### src/rtl/imu_axis_averager.sv
// Six-axis moving-average filter; one axis per cycle through a shared adder.
// Optional IMU_AVG_PRIME_GATE_EN: hold off out_valid until the window is primed.
module imu_axis_averager #(
    parameter int LOG2_DEPTH = 3
) (
    input  logic        clk,
    input  logic        rst_n,
    input  logic        in_valid,
    output logic        in_ready,
    input  logic [15:0] acl_x,
    input  logic [15:0] acl_y,
    input  logic [15:0] acl_z,
    input  logic [15:0] mag_x,
    input  logic [15:0] mag_y,
    input  logic [15:0] mag_z,
    output logic [15:0] avg_acl_x,
    output logic [15:0] avg_acl_y,
    output logic [15:0] avg_acl_z,
    output logic [15:0] avg_mag_x,
    output logic [15:0] avg_mag_y,
    output logic [15:0] avg_mag_z,
    output logic        out_valid,
    output logic        primed,
    output logic        overrun
);
    localparam int DEPTH = 1 << LOG2_DEPTH;
    localparam int SW    = 16 + LOG2_DEPTH;
    localparam logic [LOG2_DEPTH:0] FULL = (LOG2_DEPTH + 1)'(DEPTH);

    typedef enum logic [1:0] {IDLE, ACCUM, DONE} state_e;
    state_e state_q, state_d;

    logic [15:0]           raw    [6];
    logic [15:0]           cap_q  [6];
    logic [15:0]           hist_q [6][DEPTH];
    logic signed [SW-1:0]  sum_q  [6];
    logic [15:0]           avg_q  [6];
    logic [2:0]            idx_q;
    logic [LOG2_DEPTH-1:0] wr_ptr_q;
    logic [LOG2_DEPTH:0]   cnt_q, cnt_d;
    logic                  primed_q, overrun_q;
    logic                  last_axis;
    logic signed [SW-1:0]  new_s, old_s, sum_d;

    assign raw[0] = acl_x;
    assign raw[1] = acl_y;
    assign raw[2] = acl_z;
    assign raw[3] = mag_x;
    assign raw[4] = mag_y;
    assign raw[5] = mag_z;

    assign last_axis = (idx_q == 3'd5);

    always_ff @(posedge clk or negedge rst_n) begin
        if (!rst_n) state_q <= IDLE;
        else        state_q <= state_d;
    end

    always_comb begin
        state_d = state_q;
        unique case (state_q)
            IDLE:    if (in_valid) state_d = ACCUM;
            ACCUM:   if (last_axis) state_d = DONE;
            DONE:    state_d = IDLE;
            default: state_d = IDLE;
        endcase
    end

    always_comb begin
        in_ready  = (state_q == IDLE);
`ifdef IMU_AVG_PRIME_GATE_EN
        out_valid = (state_q == DONE) && primed_q;
`else
        out_valid = (state_q == DONE);
`endif
    end

    // Shared adder: add the incoming sample, retire the oldest one
    always_comb begin
        new_s = {{LOG2_DEPTH{cap_q[idx_q][15]}}, cap_q[idx_q]};
        old_s = {{LOG2_DEPTH{hist_q[idx_q][wr_ptr_q][15]}},
                 hist_q[idx_q][wr_ptr_q]};
        sum_d = sum_q[idx_q] + new_s - old_s;
        cnt_d = (cnt_q == FULL) ? cnt_q : cnt_q + 1'b1;
    end

    always_ff @(posedge clk or negedge rst_n) begin
        if (!rst_n) begin
            for (int i = 0; i < 6; i++) begin
                cap_q[i] <= '0;
                sum_q[i] <= '0;
                avg_q[i] <= '0;
                for (int j = 0; j < DEPTH; j++) hist_q[i][j] <= '0;
            end
            idx_q     <= '0;
            wr_ptr_q  <= '0;
            cnt_q     <= '0;
            primed_q  <= 1'b0;
            overrun_q <= 1'b0;
        end else begin
            if (in_valid && state_q != IDLE) overrun_q <= 1'b1;
            unique case (state_q)
                IDLE: if (in_valid) begin
                    cap_q <= raw;
                    idx_q <= '0;
                end
                ACCUM: begin
                    sum_q[idx_q]            <= sum_d;
                    hist_q[idx_q][wr_ptr_q] <= cap_q[idx_q];
                    avg_q[idx_q]            <= sum_d[LOG2_DEPTH +: 16];
                    idx_q                   <= idx_q + 3'd1;
                    // Count here so primed lines up with the DONE pulse
                    if (last_axis) begin
                        cnt_q    <= cnt_d;
                        primed_q <= (cnt_d == FULL);
                    end
                end
                DONE:    wr_ptr_q <= wr_ptr_q + 1'b1;
                default: ;
            endcase
        end
    end

    assign avg_acl_x = avg_q[0];
    assign avg_acl_y = avg_q[1];
    assign avg_acl_z = avg_q[2];
    assign avg_mag_x = avg_q[3];
    assign avg_mag_y = avg_q[4];
    assign avg_mag_z = avg_q[5];
    assign primed    = primed_q;
    assign overrun   = overrun_q;

endmodule
### config.mk
export PLATFORM = asap7
export DESIGN_NAME = imu_axis_averager
export DESIGN_NICKNAME = d
export VERILOG_FILES = /design/src/rtl/imu_axis_averager.sv
export SDC_FILE = /design/constraint.sdc
export NUM_CORES = 2
export LEC_CHECK = 0
export ABC_CLOCK_PERIOD_IN_PS = 830
export BUFFER_PORTS_ARGS = -buffer_cell BUFx2_ASAP7_75t_R
export CAP_MARGIN = 20
export CORE_MARGIN = 0.75
export CORE_UTILIZATION = 50
export CORNER = TC
export DETAILED_ROUTE_END_ITERATION = 12
export HOLD_SLACK_MARGIN = 6.0
export PLACE_DENSITY = 0.71
export SETUP_SLACK_MARGIN = 5.0
export SYNTH_ARGS = -nofsm -noshare
export SYNTH_HDL_FRONTEND = slang
export SYNTH_SLANG_ARGS = --single-unit
### constraint.sdc
# times in ps, capacitances in fF
create_clock -name clk -period 830 [get_ports clk]
set_clock_uncertainty 20 [all_clocks]
set_input_delay 83 -clock clk [delete_from_list [all_inputs] [get_ports clk]]
set_output_delay 83 -clock clk [all_outputs]
set_load 10 [all_outputs]
Word level (Yosys, flattened, before mapping)
Cells that the tools add are included.

Bits in registers: 1088. Output and inout port bits: 100. Logic and storage cells: 129.

Add/sub/neg operators: 5. $lt $le $gt $ge: 4. Eq/ne operators: 7. Mux-type cells: 29. Bitwise gates (word level): 2. Reduce and logical (&&, ||, !) cells: 10.

Operators with widths (number): 768-bit bitwise mux (1); 128-bit binary-select mux with 3-bit select (1); 128-bit demux with 3-bit select (1); 128-bit two-way mux (3); 114-bit bitwise mux (1); 16-bit binary-select mux with 3-bit select (2); 96-bit bitwise mux (1); 16-bit demux with 3-bit select (2); 16-bit two-way mux (6); 19-bit binary-select mux with 3-bit select (1); 19-bit demux with 3-bit select (1); 19-bit two-way mux (3); 19-bit by 16-bit adder with 19-bit output (1); 19-bit by 16-bit subtractor with 19-bit output (1); 4-bit equality test (second input constant) (2); 4-bit greater-or-equal comparator (second input constant) (2); 4-bit by 1-bit less-than comparator with 1-bit output (second input constant) (2); 3-bit NOT with 4-bit output (2); 2-bit AND reduction (4); 3-bit by 1-bit adder with 3-bit output (second input constant) (2); 3-bit case mux with 2 select lines (1); 4-bit by 1-bit adder with 4-bit output (second input constant) (1); 2-bit two-way mux (2); 4-bit two-way mux (1); 9 further kinds (13).

Logic depth before layout (Yosys ltp)
Depth after elaboration: 9. Gate-level depth with buffers: 26. Depth with buffers taken out: 21.

Worst setup path after synthesis
No wires, ideal clock.

Path kind: register -> register. From: register idx_q[1]. To: register sum_q[54] in the netlist's numbering. Library setup time: 18.8 ps. Data arrival time: 837.0 ps. Path slack: -45.8 ps. Cell stages (with the launch flop): 26. Path buffers: 5. Clock period less this slack: 875.8 ps. Path through: DFFASRHQNx1 > BUFx12f > BUFx3 > BUFx2 > BUFx2 > BUFx2 > NAND2x1 > OA211x2 > OA21x2 > OA211x2 > OR3x1 > OAI21x1 > FAx1 > INVx1 > FAx1 > MAJx2 > AOI21x1 > OA211x2 > AO221x1 > AO32x1 > MAJx2 > AO221x1 > OA21x2 > MAJx2 > XOR2x2 > OA21x2.

Longest elaborated chain between the ends: 9. Elaborated cells between the ends (all ways): 21. Classes of those cells: 2 x add/sub; 2 x order compare; 15 x mux; 1 x bitwise; 1 x reduce/logical.

Ends and longest elaborated chain: from (decl) (line 38) `logic [2:0] idx_q;`; from (signal assigned) (line 111) `idx_q <= idx_q + 3'd1;`; 3-bit NOT with 4-bit output (implied by the code) *; branches (longest 7 deep; another with 19-bit by 16-bit adder with 19-bit output); 114-bit bitwise mux * (line 108) `sum_q[idx_q] <= sum_d;`; to (signal, indexed assignment) (line 108); to (decl) (line 36) `logic signed [SW-1:0] sum_q [6];`.

Mark *: on every way between the ends. The select of a mux whose other input is x is not followed. A chain may end at the register's enable or synchronous reset.

Worst setup path after layout
From: register idx_q[2]. To: register sum_q[54] in the netlist's numbering.

Same word-level chain as after synthesis.

==> flow_summary.yaml <==
job:
  drv_cap: 0
critical_path:
  worst-r2r-setup-slack_ps: -25
  crit_path_max_fo: 74
  worst_ep_required_time_ps: 895
  regToRegStartpoint: "idx_q[2]"
  cp-end-kind: "flip-flop"
  critPathKind: "reg2reg"
  cp_slowest_stage_delay_ps: 103
  crit_path_start_kind: "flip-flop"
  r2r_end: "sum_q[54]"
  worstPathArrival_ps: 920
  rr_worst_depth: 18
  critical_path.slowest_cell: "OA211x2_ASAP7_75t_R"
  cell_by_cell_trace_of_the_critical_path: "BUFx10, OA211x2, OR5x1, OA21x2, XNOR2x2, AND2x2, FAx1, MAJx2, AOI21x1, OA211x2, AO221x1, AO32x1, MAJx2, AO221x1, OA21x2, MAJx2, XOR2x2, OA21x2"
  critPathBufInv: 1
  worst_path_dominant_cell_family: "compound AO/OA/AOI/OAI gates"
outcome:
  run_status: "complete, but fails checks"
  failed_checks: "slew limit, setup timing"
cts:
  worstSkewPairLatency_ps: 119
  root_buffer: "BUFx8_ASAP7_75t_R"
  cts_num_sinks: 992
  cts.clk_slew.worst_paths_ps: 17
  h_tree_level_count: 2
  numCtsBuffers: 54
  tritoncts: "built"
  clk_path_buf_depth: 3
timing:
  hold_viol: 0
  timing.final.setup_violations: 14
  tightestPinTransition_ps: 437
  hold-worst-slack_ps: 15.6
  maxSlewViolCount: 111
  final.period_utilization: 1.03
  final.min_clock_period_ps: 855
  setup_repair_after_global_routing_missed_its_margin: "yes"
  fmax_ghz: 1.17
  headroom_to_the_max_slew_limit: -0.366
  post-route-worst-setup-slack_ps: -25.5
logic_synthesis:
  netlist_area_um2: 794
  synth_top_area_cell: "DFFASRHQNx1_ASAP7_75t_R"
  post_synth_main_area_contributors: "DFFASRHQNx1_ASAP7_75t_R (47%), OA21x2_ASAP7_75t_R (12%), NAND2x1_ASAP7_75t_R (9.7%)"
  ys_warn_count: 1
  synth-async-reset-ratio: 1.00
  gate_count_after_technology_mapping: 5717
  synth.ff_latch_count: 992
  post_synth.cell_area_avg_um2: 0.139
  yosysUniqueCellTypes: 35
  post_synth_top_area_share: 0.474
  ys_dominant_reg_cell: "DFFASRHQNx1_ASAP7_75t_R"
  synth.yosys.seq_area_share: 0.474
grt:
  grt_usage: 0.145
  overflow_after_grt: 0
  grt_start_max_net_pins: 141
  vias_in_the_first_global_route: 50700
  grt_first_pass_wirelength_um: 30900
placed_design:
  placement.io_buffers: 198
  gp_congestion: 0.605
  dp_slack_ps: -7.98
  place.detailed.hpwl_um: 13100
floorplan:
  pin_count: 199
  floorplan.initialDensity: 0.503
  die_area_mm2: 0.00171
  core-area_mm2: 0.00158
  num_rows: 147
  floorplan.die.height_um: 41.3
  die_width_um: 41.3
hold_path:
  path_category_of_the_worst_min_delay_check: "in2async"
drt:
  num_vias: 59000
  antenna_violating_nets_post_route: 0
  drc: 0
  routed_wirelength_um: 21100
  detail_route.vias_per_cell: 8.10
  dr.pass1.iters: 5
  initialDrtViolationCount: 1811
  routedWlPerCell_um: 2.90
final_layout:
  num_antenna_cells: 0
  drive_above_1_share: 0.319
  layout.cells.most_common_list: "DFFASRHQNx1_ASAP7_75t_R (992), TIEHIx1_ASAP7_75t_R (992), OA21x2_ASAP7_75t_R (913)"
  area_growth_synth_to_finish_pct: 12.1
  finalNetCount: 6989
-- logic make-up after synthesis --
kind of cell | synth area share
buffers and inverters | 0.0860
other | 0.0000551
AOI/OAI and AO/OA | 0.281
DFF | 0.474
and+or+nand+nor | 0.145
adders and majority gates | 0.00678
xor gates and xnor gates | 0.00790
-- routing by layer --
| metal | global-route usage | share of wire | wire [um] | vias up |
|---|---|---|---|---|
| M7 | 0 | 0 | 0 | - |
| M6 | 0 | 0.00014 | 3 | 0 |
| M5 | 0.0225 | 0.023 | 476 | 4 |
| M4 | 0.0370 | 0.15 | 3090 | 361 |
| M3 | 0.305 | 0.51 | 10700 | 4978 |
| M2 | 0.342 | 0.32 | 6790 | 33400 |
| M1 | - | - | - | 20200 |
-- how the worst max path moves through the flow --
stage	from	to	depth (start not counted)
CTS	idx_q[1]	sum_q[73]	21
finish	idx_q[2]	sum_q[54]	18
detailed placement	idx_q[0]	sum_q[54]	18
global placement	idx_q[0]	sum_q[54]	22
global route	idx_q[2]	sum_q[73]	18
floorplan	idx_q[0]	sum_q[54]	24
-- cells in the mapped netlist (all sizes together) (5+ instances only) --
| cell | n |
|---|---|
| XNOR2 | 19 |
| FA | 18 |
| AND2 | 56 |
| AO221 | 55 |
| OR2 | 45 |
| XOR2 | 20 |
| BUF | 620 |
| AOI21 | 26 |
| AO21 | 811 |
| DFFASRHQN | 992 |
| AO32 | 60 |
| NAND2 | 877 |
| OR3 | 54 |
| OA211 | 289 |
| NOR2 | 251 |
| OR5 | 5 |
| AND3 | 21 |
| OA21 | 913 |
| INV | 514 |
| MAJ | 13 |
| OAI21 | 48 |
-- flip-flops by register name, indices dropped and copies added, names as in the netlist --
name and cells:
hist_q 768, sum_q 98, cap_q 96, avg_acl_x 16, cnt_q 4, idx_q 3
wr_ptr_q 3, state_q 2, overrun 1, primed 1
-- timing repair --
item / in CTS / in global routing
gates cloned: 2 / 1
pin swaps: 10 / 28
hold endpoints to repair: 166 / 0
setup buffers: 24 / 22
hold buffers: 294 / 0
setup endpoints to repair: 12 / 18
-- tightest hold or removal path, cell delays in order --
cell	delay, ps
BUFx2_ASAP7_75t_R	13
BUFx2_ASAP7_75t_R	16
BUFx8_ASAP7_75t_R	27
BUFx10_ASAP7_75t_R	34
-- per-stage QoR --
stage	area (um^2)	std cells	util	setup TNS [ps]
finish	890	7279	0.563	-296
CTS	885	7253	0.560	0
detailed placement	838	6839	0.530	-69.6
global placement	838	6839	0.530	-73.9
floorplan	840	6708	-	0
global route	890	7279	0.563	-404
-- area by class of cell --
| type | count | area, um^2 |
|---|---|---|
| clock inverters | 15 | 1.74 |
| well taps | 368 | 10.7 |
| tie cells | 992 | 43.4 |
| clock buffers | 80 | 21.0 |
| flip-flops and latches | 992 | 376 |
| multi-input cells | 3590 | 350 |
| fillers | 7909 | 690 |
| repair buffers | 728 | 64.9 |
| inverters | 514 | 22.6 |
Power is left out: the tool's default activity adds up to more than one toggle a clock period on the data nets, which glitch-free logic cannot reach.
